===== src/rtl/counter_ctrl_pkg.sv =====
// Shared types and constants for the counter controller: FSM state encodings
// and seven-segment patterns.
package counter_ctrl_pkg;

  localparam int unsigned CNT_W   = 4;
  localparam int unsigned SEG_W   = 7;
  localparam int unsigned STATE_W = 2;

  typedef enum logic [STATE_W-1:0] {
    ST_IDLE  = 2'b00,
    ST_RUN   = 2'b01,
    ST_PAUSE = 2'b10
  } state_t;

  // Active-high segments, bit 0 = a ... bit 6 = g
  localparam logic [SEG_W-1:0] SEG_IDLE  = 7'b1000000;
  localparam logic [SEG_W-1:0] SEG_PAUSE = 7'b1110011;
  localparam logic [SEG_W-1:0] SEG_UP    = 7'b0111110;
  localparam logic [SEG_W-1:0] SEG_DOWN  = 7'b1011110;

  function automatic logic [SEG_W-1:0] seg_for(input state_t st, input logic up);
    logic [SEG_W-1:0] pat;
    case (st)
      ST_RUN:   pat = up ? SEG_UP : SEG_DOWN;
      ST_PAUSE: pat = SEG_PAUSE;
      default:  pat = SEG_IDLE;
    endcase
    return pat;
  endfunction

endpackage


===== src/rtl/tick_gen.sv =====
// Prescaler: counts 0..DIV-1 while run is high and flags a tick on wrap.
// clr restarts the count from zero; with run low the count is held.
module tick_gen #(
  parameter int unsigned DIV = 4
) (
  input  logic clk,
  input  logic rst,
  input  logic run,
  input  logic clr,
  output logic tick
);

  localparam int unsigned PW = (DIV > 2) ? $clog2(DIV) : 1;
  localparam logic [PW-1:0] LAST = PW'(DIV - 1);

  logic [PW-1:0] presc;
  logic [PW-1:0] presc_nxt;

  always_ff @(posedge clk) begin
    if (rst) presc <= '0;
    else     presc <= presc_nxt;
  end

  // tick is combinational so the controller can act at the wrapping edge
  always_comb begin
    presc_nxt = presc;
    tick      = 1'b0;
    if (clr) begin
      presc_nxt = '0;
    end else if (run) begin
      if (presc == LAST) begin
        presc_nxt = '0;
        tick      = 1'b1;
      end else begin
        presc_nxt = presc + PW'(1);
      end
    end
  end

endmodule


===== src/rtl/counter_ctrl.sv =====
// Run/pause/idle controller for an external 4-bit up/down counter with a
// prescaled step strobe and a status digit. Optional AUTO_REVERSE_EN macro
// turns the boundary stop into ping-pong counting.
module counter_ctrl
  import counter_ctrl_pkg::*;
#(
  parameter int unsigned       DIV     = 4,
  parameter logic [CNT_W-1:0]  MAX_VAL = 4'd15
) (
  input  logic               clk,
  input  logic               rst,
  input  logic               start,
  input  logic               stop,
  input  logic               dir,
  input  logic [CNT_W-1:0]   cnt_val,
  output logic               cnt_en,
  output logic               cnt_up,
  output logic               cnt_clr,
  output logic [STATE_W-1:0] state,
  output logic [SEG_W-1:0]   seg,
  output logic               digit
);

  logic start_q, stop_q, dir_q;
  logic start_e, stop_e, dir_e;

  state_t           state_r, state_nxt;
  logic             up_r, up_nxt;
  logic             en_nxt, clr_nxt;
  logic [SEG_W-1:0] seg_nxt;

  logic presc_run, presc_clr, tick;
  logic at_bound;

  assign start_e = start & ~start_q;
  assign stop_e  = stop  & ~stop_q;
  assign dir_e   = dir   & ~dir_q;

  // A stop edge freezes the prescaler in the same cycle it leaves RUN
  assign presc_run = (state_r == ST_RUN) && !stop_e;
  assign presc_clr = (state_r == ST_IDLE) && start_e && !stop_e;

  assign at_bound = up_r ? (cnt_val == MAX_VAL) : (cnt_val == '0);

  tick_gen #(
    .DIV (DIV)
  ) u_tick_gen (
    .clk  (clk),
    .rst  (rst),
    .run  (presc_run),
    .clr  (presc_clr),
    .tick (tick)
  );

  always_ff @(posedge clk) begin
    if (rst) begin
      start_q <= 1'b0;
      stop_q  <= 1'b0;
      dir_q   <= 1'b0;
      state_r <= ST_IDLE;
      up_r    <= 1'b1;
      cnt_en  <= 1'b0;
      cnt_clr <= 1'b0;
      seg     <= SEG_IDLE;
      digit   <= 1'b0;
    end else begin
      start_q <= start;
      stop_q  <= stop;
      dir_q   <= dir;
      state_r <= state_nxt;
      up_r    <= up_nxt;
      cnt_en  <= en_nxt;
      cnt_clr <= clr_nxt;
      seg     <= seg_nxt;
      digit   <= 1'b1;
    end
  end

  always_comb begin
    state_nxt = state_r;
    up_nxt    = up_r ^ dir_e;
    en_nxt    = 1'b0;
    clr_nxt   = 1'b0;

    case (state_r)
      ST_IDLE: begin
        if (start_e && !stop_e) begin
          state_nxt = ST_RUN;
          clr_nxt   = 1'b1;
        end
      end
      ST_RUN: begin
        if (stop_e) begin
          state_nxt = ST_PAUSE;
        end else if (tick) begin
          if (!at_bound) begin
            en_nxt = 1'b1;
          end else begin
`ifdef AUTO_REVERSE_EN
            // Reverse away from the boundary; a coincident dir edge is absorbed
            up_nxt = ~up_r;
            en_nxt = 1'b1;
`else
            state_nxt = ST_PAUSE;
`endif
          end
        end
      end
      ST_PAUSE: begin
        if (stop_e) begin
          state_nxt = ST_IDLE;
          clr_nxt   = 1'b1;
        end else if (start_e) begin
          state_nxt = ST_RUN;
        end
      end
      default: state_nxt = ST_IDLE;
    endcase

    seg_nxt = seg_for(state_nxt, up_nxt);
  end

  assign state  = state_r;
  assign cnt_up = up_r;

endmodule


===== config.mk =====
export PLATFORM = ihp-sg13g2
export DESIGN_NAME = counter_ctrl
export DESIGN_NICKNAME = d
export VERILOG_FILES = /design/src/rtl/counter_ctrl_pkg.sv /design/src/rtl/tick_gen.sv /design/src/rtl/counter_ctrl.sv
export SDC_FILE = /design/constraint.sdc
export NUM_CORES = 1
export LEC_CHECK = 0
export ABC_AREA = 1
export BUFFER_PORTS_ARGS = -buffer_cell sg13g2_buf_4
export CAP_MARGIN = 20
export CORE_AREA = 18 18 81 84
export CTS_CLUSTER_SIZE = 4
export DETAILED_ROUTE_END_ITERATION = 10
export DIE_AREA = 0 0 99 102
export GPL_TIMING_DRIVEN = 0
export PLACE_DENSITY = 0.52
export SLEW_MARGIN = 20
export SYNTH_ARGS = -nofsm -noshare
export SYNTH_HDL_FRONTEND = slang
export SYNTH_SLANG_ARGS = --single-unit
export TNS_END_PERCENT = 5

===== constraint.sdc =====
create_clock -name clk -period 2.1 [get_ports clk]
set_input_delay 0.63 -clock clk [delete_from_list [all_inputs] [get_ports clk]]
set_output_delay 0.63 -clock clk [all_outputs]
set_load 0.02 [all_outputs]

* Word-level counts from Yosys, hierarchy flattened
Cells that the tools add are included.
** Word-level totals
- Output and inout port bits :: 13
- Logic and storage cells :: 54
- Input bits :: 9
- Register bits :: 18
** Operators by class
- Equal/unequal tests :: 6
- Reductions and logical operators :: 9
- Multiplexer cells :: 19
- Bitwise operators :: 9
- $add $sub $neg :: 1
** Operators by type and width (number)
- $mux W2 :: 7
- $pmux W7 S2 :: 1
- $mux W1 :: 8
- $mux W7 :: 1
- $eq A2 B2 Y1 const B :: 3
- $pmux W2 S3 :: 1
- $not A1 Y1 :: 5
- $eq A2 B1 Y1 const B :: 2
- $eq A4 B4 Y1 const B :: 1
- $logic_and A1 B1 Y1 :: 4
- $logic_not A4 Y1 :: 1
- $reduce_or A4 Y1 :: 1
- $and A1 B1 Y1 :: 3
- $add A2 B1 Y2 const B :: 1
- $logic_not A2 Y1 :: 1
- $pmux W1 S2 :: 1
- $reduce_or A2 Y1 :: 1
- $logic_not A1 Y1 :: 1
- $xor A1 B1 Y1 :: 1

* Depth between registers and ports, before layout
Gate-level depths: netlist of run 1.
- Depth in word-level cells :: 11
- Depth in mapped cells :: 10

* By module
A second synthesis of run 1 with hierarchy kept.
** Second synthesis, totals
- Cells, all modules :: 78
- Area total of the unflattened synthesis :: 1340.8 µm²
** Modules (own cells, without submodules)
- counter_ctrl :: times used 1, cells an instance 66, area an instance 1144.9 µm²
- tick_gen :: times used 1, cells an instance 12, area an instance 196.0 µm²

* Worst setup path after synthesis of run 1
OpenSTA, ideal clock, no wires.
- Path kind :: input -> register
- Start :: in cnt_val[0]
- End :: reg seg[5]
- Arrival time :: 1.092 ns
- Slack :: 0.889 ns
- Stages on the path :: 10
- Path buffers :: 0
- Cells stage by stage :: nand2_1 > nor2b_1 > nand2_1 > nand2_1 > nand2_2 > nand2_1 > nand2_1 > nand2_2 > nand2_2 > nand2_1
** Between the ends
- Word-level cells in the longest chain between the ends :: 8
- Elaborated cells between the ends (all ways) :: 10
** RTL lines
- from (decl) :: line counter_ctrl.sv:15 : input logic [CNT_W-1:0] cnt_val,
- $eq A4 B4 Y1 / $logic_not A4 Y1 (equally long branches) :: line counter_ctrl.sv:43 : assign at_bound = up_r ? (cnt_val == MAX_VAL) : (cnt_val == '0);
- $mux W1 (*) :: line counter_ctrl.sv:43
- $mux W2 (*) :: line counter_ctrl.sv:96 : if (!at_bound) begin
- $mux W2 (*) :: line counter_ctrl.sv:95 : end else if (tick) begin
- $mux W2 (*) :: line counter_ctrl.sv:93 : if (stop_e) begin
- $pmux W2 S3 (*) :: line counter_ctrl.sv:85 : case (state_r)
- $eq A2 B2 Y1 / $eq A2 B1 Y1 (equally long branches) :: line counter_ctrl_pkg.sv:23 : case (st)
- $pmux W7 S2 (*) :: line counter_ctrl_pkg.sv:23
- to (signal assigned) :: line counter_ctrl.sv:74 : seg <= seg_nxt;
- to (decl) :: line counter_ctrl.sv:20 : output logic [SEG_W-1:0] seg,
Every way passes the cells marked *; elsewhere a longest branch is shown, timed or not.
A chain may end at the register's enable or synchronous reset.

* Worst setup path in the final report of run 1
- Start :: reg state_r[1], in the netlist state[1]
- End :: out state[1]
** RTL lines
- from (decl) :: line counter_ctrl.sv:27 : state_t state_r, state_nxt;
- from (signal assigned) :: line counter_ctrl.sv:70 : state_r <= state_nxt;
- to (decl) :: line counter_ctrl.sv:19 : output logic [STATE_W-1:0] state,
No word-level cell between the ends.

==> results of run 1 <==
==> cell families (layout without fill, tap and decap cells) <==
group                  Yosys count  count (layout)  share of synthesized area, %
AND/OR/NAND/NOR                 44              44                          29.8
flip-flops                      16              16                          60.8
buffers and inverters           13              39                          5.91
AO/OA/AOI/OAI                    2               2                          1.83
other                            1              16                         0.563
XOR/XNOR                         1               1                          1.13
==> worst paths after layout <==
check                           start  slack (ns)  endpoint
setup / recovery             state[1]        0.93  state[1]
hold / removal    u_tick_gen.presc[1]        0.31    cnt_en
setup reg to reg             state[0]        1.20    seg[4]
hold reg to reg   u_tick_gen.presc[1]        0.31    cnt_en
==> sequential cells by signal, indices dropped and copies added (netlist names) <==
signal	count
cnt_en	1
cnt_clr	1
dir_q	1
state	2
seg	5
digit	1
stop_q	1
start_q	1
cnt_up	1
u_tick_gen.presc	2
==> cell type report <==
type                    count  area share [%]
multi-input cells          47            24.2
tie cells                  16            6.64
repair buffers             21            17.4
inverters                  11            3.53
flip-flops and latches     16            44.8
plain buffers               2           0.830
clock buffers               5            2.59
==> power breakdown <==
group,switching [mW],internal (mW)
registers,0.00459,0.425
logic,0.0326,0.0331
clock network,0.0621,0.0469
==> routing by layer <==
layer | routed length, um | share of wire (%) | global-route usage [%]
Metal4 | 0 | 0 | 0
Metal5 | 0 | 0 | 0
Metal2 | 1120 | 56 | 7.38
Metal3 | 873 | 44 | 5.31
==> cell usage in the layout, fill, tap and decap left out, types with 3 or more instances in the layout <==
cell,synthesis,routed
nor2b_1,5,5
tiehi,1,16
nor2_1,8,8
buf_4,0,21
buf_2,0,5
nand2_2,4,4
inv_1,10,10
nand2b_1,3,3
dfrbpq_1,16,16
nand2_1,14,14
==> Yosys cell counts <==
cell | count | area share, %
nor4_1 | 1 | 0.84
nor2_2 | 2 | 1.7
nand3b_1 | 2 | 2.0
buf_1 | 2 | 1.1
nor2_1 | 8 | 4.5
tiehi | 1 | 0.56
dfrbpq_1 | 16 | 61
nand2b_2 | 1 | 1.1
xnor2_1 | 1 | 1.1
a21oi_1 | 1 | 0.70
nand2_2 | 4 | 3.4
nor3_1 | 2 | 1.4
nand2_1 | 14 | 7.9
nor2b_1 | 5 | 3.5
inv_1 | 10 | 4.2
a21oi_2 | 1 | 1.1
inv_2 | 1 | 0.56
nand3_1 | 2 | 1.4
nand2b_1 | 3 | 2.1
==> metrics by stage <==
stage	cell area [sq um]	utilization [%]	total power [mW]	worst slack, ns	cells
finish	1750	43.6	0.604	0.926	118
global placement	1700	42.5	0.500	0.729	113
detailed placement	1700	42.5	0.501	0.723	113
floorplan	1400	-	0.469	0.889	92
CTS	1750	43.6	0.611	0.908	118
global route	1750	43.6	0.630	0.846	118
==> impl_metrics.json, run 1 <==
{
  "grtUsageTotal_pct": 3.13,
  "cts_buffers": 5,
  "cts_tree": "built",
  "cts_setup_buffers": 0,
  "crit_type": "reg2out",
  "rsz0062_at_grt": "false",
  "hp-class": "reg2reg",
  "wire_per_inst_um": 16.9,
  "crit_slowest_cell": "dfrbpq_1",
  "area_delta_synth_final_pct": 35.6,
  "seq_area_frac_synth_pct": 60.8,
  "ir_drop_v": 0.00417,
  "numClockSinks": 16,
  "drt_iter0_drc": 42,
  "tapCellCount": 0,
  "synth_warnings": 1,
  "vias": 508,
  "worst_setup_path_end_kind": "output pin",
  "root_buffer": "buf_2",
  "ys_seq_elements": 16,
  "ctsResizeCount": 0,
  "drv_fanout": 0,
  "finalSetupTns_ns": 0,
  "n_fill_cell": 250,
  "hold_viol_final": 0,
  "fp.dieH_um": 102,
  "die_area_sq_um": 10100,
  "ant_nets": 0,
  "start_util_pct": 32.2,
  "worst_pin_slew_ns": 0.112,
  "regArea_sq_um": 784,
  "crit_family": "flip-flops",
  "status": "finished clean",
  "skew_ns": 0.00283,
  "cpPeakStageDelay_ns": 0.23,
  "cp-start-kind": "register",
  "h-tree-depth": 2,
  "via_per_inst": 4.31,
  "holdWs_ns": 0.314,
  "rows": 17,
  "ios": 22,
  "worst-path-buf-inv": 1,
  "dr.pass1.iters": 4,
  "die_x_um": 99,
  "design.core.area_sq_um": 4010,
  "reg2reg_depth": 8,
  "drcViolationCount": 0,
  "max_freq_mhz": 851,
  "hold_depth": 2,
  "worstPathRequired_ns": 1.47,
  "path_depth": 1,
  "max-slew-margin-rel_pct": 95.5,
  "synthDistinctLibCells": 19,
  "grt_max_degree": 9,
  "clock_latency_ns": 0.18,
  "clk_pin_slew_ns": 0.05,
  "layout.nets": 129,
  "grt_overflow": 0,
  "max_cap_violations": 0,
  "dp_hpwl_um": 1660,
  "grt_pass1_vias": 520,
  "synth_cells": 77,
  "multi_input_area_sq_um": 423,
  "grt_pass1_wl_um": 3150,
  "maxSlewViolCount": 0,
  "antenna_found_initial": 0,
  "syn_area_sq_um": 1290,
  "power-per-cell-area_nw_per_um2": 345,
  "path_cells": "buf_4",
  "hold_buffers": 0,
  "syn-mean-instance-area_sq_um": 16.8,
  "drive_above_1_share_pct": 29.7,
  "cp_data_arrival_time_ns": 0.54,
  "gp_congestion": 0.473,
  "path_max_fanout": 5,
  "finalSetupViolations": 0,
  "io_buffers": 21,
  "p_leak_nw": 151,
  "wl_um": 1990,
  "clock_path_buffers": 2,
  "min_period_ns": 1.17,
  "antennaDiodeCount": 0,
  "period_share_pct": 55.9
}
(Power assumes the default switching activity.)
==> run 2: changes to the inputs <==
PLACE_DENSITY = 0.54   (was 0.52)
clock period = 0.96 ns   (was 2.1 ns; I/O delays follow)
==> impl_metrics.json, run 2 (synthesis gave the netlist of run 1 again) <==
{
  "status": "finished clean",
  "drv_fanout": 0,
  "grt_overflow": 0,
  "layoutNonFillerInstCount": 121,
  "grt_max_degree": 9,
  "drive_above_1_share_pct": 33.1,
  "skew_ns": 0.00606,
  "antennaDiodeCount": 0,
  "hp-class": "in2reg",
  "p_clk_share_pct": 18.3,
  "min_period_ns": 0.888,
  "start_util_pct": 32.2,
  "comb_power_share_pct": 11.1,
  "path_max_fanout": 3,
  "wire_per_inst_um": 17.7,
  "worst_pin_slew_ns": 0.112,
  "cts_buffers": 5,
  "power-per-cell-area_nw_per_um2": 747,
  "max_freq_mhz": 1130,
  "area_delta_synth_final_pct": 38.3,
  "die_area_sq_um": 10100,
  "dpl.cell_count": 113,
  "clk_pin_slew_ns": 0.05,
  "fin_util_pct": 44.5,
  "p_int_mw": 1.11,
  "hold_buffers": 0,
  "power.switching_mw": 0.224,
  "layout_common_cells": "buf_4, tiehi, dfrbpq_1",
  "metal3_length_um": 873,
  "max-slew-margin-rel_pct": 95.5,
  "h-tree-depth": 2,
  "worst_setup_path_end_kind": "register",
  "maxSlewViolCount": 0,
  "layout_commonest_cell": "buf_4",
  "tapCellCount": 0,
  "numClockSinks": 16,
  "rows": 17,
  "crit_type": "reg2reg",
  "fp.dieH_um": 102,
  "seqPwrFrac_pct": 70.6,
  "metal4WireLength_um": 0,
  "wl_metal2_um": 1270,
  "drt_iter0_drc": 18,
  "ios": 22,
  "ir_drop_v": 0.00438,
  "cp-start-kind": "register",
  "gp_congestion": 0.472,
  "grt_pass1_vias": 534,
  "rsz0062_at_grt": "true",
  "grt_pass1_wl_um": 3230,
  "cts_tree": "built",
  "swShare_pct": 16.8,
  "layout.nets": 132,
  "period_share_pct": 92.5,
  "max_cap_violations": 0,
  "via_per_inst": 4.25,
  "io_buffers": 21,
  "largest_reg_flops": 5,
  "antenna_found_initial": 0,
  "die_x_um": 99,
  "hold_viol_final": 0,
  "drcViolationCount": 0,
  "clock_path_buffers": 2,
  "vias": 514,
  "grtUsageTotal_pct": 3.19,
  "wl_um": 2140,
  "root_buffer": "buf_2",
  "clock_latency_ns": 0.18,
  "cp_data_arrival_time_ns": 0.95,
  "top_register": "seg",
  "worstPathRequired_ns": 1.02,
  "ant_nets": 0,
  "design.core.area_sq_um": 4010,
  "dp_hpwl_um": 1750,
  "dr.pass1.iters": 4,
  "finalSetupViolations": 0,
  "p_leak_nw": 146
}
==> run 2: changes by cell type in the layout (fill, tap and decap cells not counted) <==
| cell | previous run | this run |
|---|---|---|
| buf_1 | 2 | 5 |
| dfrbpq_1 | 16 | 13 |
| dfrbpq_2 | 0 | 3 |
| nand2_1 | 14 | 12 |
| nand2_2 | 4 | 6 |
==> run 2: repair_timing <==
item / 4_1_cts / 5_1_grt
setup buffers: 0 / 3
setup endpoints to repair: 0 / 5
gates resized for setup: 0 / 5
==> run 2: path summary, 6_finish.rpt <==
check	start	endpoint	slack [ns]	cells past startpoint
worst max-delay path	state[0]	seg[5]	0.07	10
worst min-delay path	dir	dir_q	0.26	2
worst max register to register	state[0]	seg[5]	0.07	10
worst min register to register	u_tick_gen.presc[1]	cnt_en	0.31	2
==> run 2: critical path, stage by stage, from the launching register on <==
cell,delay (ns)
dfrbpq_2,0.19
inv_2,0.04
nor2_2,0.08
nand2_2,0.07
nor2_2,0.08
nand2_2,0.08
nand2_2,0.04
nand2_2,0.05
nand2_2,0.04
nand2_2,0.06
nand2_1,0.04
==> run 2: layer usage <==
layer,GRT usage (%),share of wire (%),vias to the layer above
Metal1,-,-,315
Metal2,8.18,59,199
Metal3,4.91,41,0
Metal4,0,0,0
Metal5,0,0,-
==> run 2: through the flow <==
| step | setup WS [ns] | cell area [sq um] | total power [mW] | setup TNS, ns | hold WS (ns) |
|---|---|---|---|---|---|
| global placement | -0.0667 | 1700 | 1.09 | -0.222 | 0.297 |
| CTS | 0.0332 | 1750 | 1.34 | 0 | 0.246 |
| floorplan | 0.0831 | 1400 | 1.03 | 0 | 0.286 |
| global route | -0.0267 | 1780 | 1.39 | -0.0374 | 0.225 |
| finish | 0.0724 | 1780 | 1.33 | 0 | 0.255 |
| detailed placement | -0.0606 | 1700 | 1.10 | -0.272 | 0.296 |
==> run 2: cell type report <==
class / count / area, sq um
Clock buffer: 5 / 45.4
Tie cell: 16 / 116
Buffer: 2 / 14.5
Timing Repair Buffer: 24 / 327
Sequential cell: 16 / 789
Fill cell: 257 / 2230
Multi-Input combinational cell: 47 / 430
Inverter: 11 / 61.7
==> run 2: power groups by stage <==
stage / clock network [mW] / logic [mW] / registers, mW
global placement: 0 / 0.144 / 0.951
finish: 0.244 / 0.148 / 0.941
CTS: 0.254 / 0.146 / 0.939
floorplan: 0 / 0.0621 / 0.963
detailed placement: 0 / 0.146 / 0.952
global route: 0.283 / 0.163 / 0.942
==> run 3: changes to the inputs <==
clock period = 0.8 ns   (was 0.96 ns; I/O delays follow)
==> impl_metrics.json, run 3 (synthesis gave the netlist of run 1 again) <==
{
  "status": "finished with violations",
  "failed_checks": "negative setup slack",
  "ios": 22,
  "hold_buffers": 0,
  "drive_above_1_share_pct": 38.2,
  "hold_depth": 2,
  "crit_family": "simple AND/OR/NAND/NOR gates",
  "crit_slowest_cell": "dfrbpq_2",
  "layout_commonest_cell": "buf_4",
  "wire_per_inst_um": 17.3,
  "antenna_found_initial": 0,
  "hp-class": "in2reg",
  "dp_hpwl_um": 1710,
  "finalSetupViolations": 8,
  "period_share_pct": 109,
  "path_depth": 10,
  "clock_path_buffers": 2,
  "largest_reg_flops": 5,
  "worst_setup_path_end_kind": "register",
  "vias": 561,
  "metal3_usage_pct": 5.28,
  "dr.pass1.iters": 4,
  "worst_pin_slew_ns": 0.122,
  "path_max_fanout": 3,
  "maxSlewViolCount": 0,
  "grtUsagemetal4_pct": 0,
  "cp_data_arrival_time_ns": 0.93,
  "setup_slack_ns": -0.0740,
  "cp-start-kind": "register",
  "max-slew-margin-rel_pct": 95.1,
  "worstPathRequired_ns": 0.86,
  "antennaDiodeCount": 0,
  "grt_pass1_vias": 562,
  "drv_fanout": 0,
  "rsz0062_at_grt": "true",
  "ant_nets": 0,
  "layout.nets": 139,
  "clock_latency_ns": 0.18,
  "top_register": "seg",
  "path_cells": "inv_4 > nor2_2 > nand2_2 > nor2_2 > nand2_2 > nand2_2 > nand2_2 > nand2_2 > nand2_2 > nand2_1",
  "min_period_ns": 0.874,
  "cts_buffers": 5,
  "grt_max_degree": 9,
  "crit_type": "reg2reg",
  "layoutNonFillerInstCount": 131,
  "dpl.cell_count": 113,
  "grt_overflow": 0,
  "h-tree-depth": 2,
  "max_freq_mhz": 1140,
  "via_per_inst": 4.28,
  "finalSetupTns_ns": -0.380,
  "io_buffers": 21,
  "tapCellCount": 0,
  "max_cap_violations": 0,
  "numClockSinks": 16,
  "clk_pin_slew_ns": 0.05,
  "worst-path-buf-inv": 1,
  "p_leak_nw": 140,
  "drcViolationCount": 0,
  "start_util_pct": 32.2,
  "ir_drop_v": 0.00470,
  "reg2reg_depth": 10,
  "post_dp_cell_area_sq_um": 1720,
  "grt_pass1_wl_um": 3450,
  "cpPeakStageDelay_ns": 0.21,
  "die_area_sq_um": 10100,
  "grt-busiest-layer": "Metal2",
  "gp_congestion": 0.454,
  "wl_um": 2270,
  "cts_tree": "built",
  "rows": 17,
  "crit_top_cell": "nand2_2",
  "die_x_um": 99,
  "pre_cts_ws_ns": -0.170,
  "grtUsageTotal_pct": 3.36,
  "design_area_sq_um": 1920,
  "power-per-cell-area_nw_per_um2": 873,
  "grt_use_metal2_pct": 8.46,
  "fp.dieH_um": 102,
  "layout_common_cells": "buf_4, tiehi, dfrbpq_1",
  "hold_viol_final": 0,
  "skew_ns": 0.00651,
  "design.core.area_sq_um": 4010,
  "root_buffer": "buf_2",
  "drt_iter0_drc": 54,
  "area_delta_synth_final_pct": 49.1
}
[run 3: changes by cell type in the layout (fill, tap and decap cells not counted), moves of 2 or more]
cell / change
nand2_1: -3
nor3_2: +2
nor3_1: -2
buf_1: +7
buf_8: +3
buf_4: -3
buf_2: +3
nand2_2: +3
[run 3: layout make-up]
class	count	area [sq um]
buffer	2	16.3
clock buffer	8	67.1
fill	256	2090
inverter	11	67.1
multi-input combinational	47	459
sequential	16	789
tie	16	116
timing repair buffer	31	408
[run 3: through the flow]
stage / power, mW / hold WS, ns / util (%)
finish: 1.68 / 0.215 / 48.0
floorplan: 1.23 / 0.285 / -
global route: 1.76 / 0.186 / 48.0
CTS: 1.68 / 0.203 / 46.2
global placement: 1.32 / 0.299 / 42.9
detailed placement: 1.32 / 0.303 / 42.9
[run 3: final timing paths]
kind	from	to	slack (ns)
max reg2reg	state[0]	seg[5]	-0.07
min	dir	dir_q	0.21
min reg2reg	u_tick_gen.presc[1]	cnt_en	0.31
max	state[0]	seg[5]	-0.07
[run 3: repair_timing]
item | CTS | global route
setup buffers | 5 | 5
endpoints found under the setup margin | 7 | 14
gates resized for setup | 4 | 9
endpoints found under the hold margin | 0 | 0
pin swaps | 3 | 6
[run 3: report_power, final]
group,internal (mW),total [mW],switching (mW)
logic,0.111,0.210,0.0991
clock network,0.165,0.340,0.175
registers,1.12,1.13,0.0127
[run 3: worst register-to-register path, stage by stage (launching register included)]
cell and delay [ns]:
dfrbpq_2 0.21, inv_4 0.03, nor2_2 0.06, nand2_2 0.07, nor2_2 0.07, nand2_2 0.08
nand2_2 0.05, nand2_2 0.05, nand2_2 0.04, nand2_2 0.06, nand2_1 0.04
[run 3: metal layers]
layer   up-vias  wire length (um)
Metal1      334                 -
Metal5        -                 0
Metal4        0                42
Metal3        7               876
Metal2      220              1350
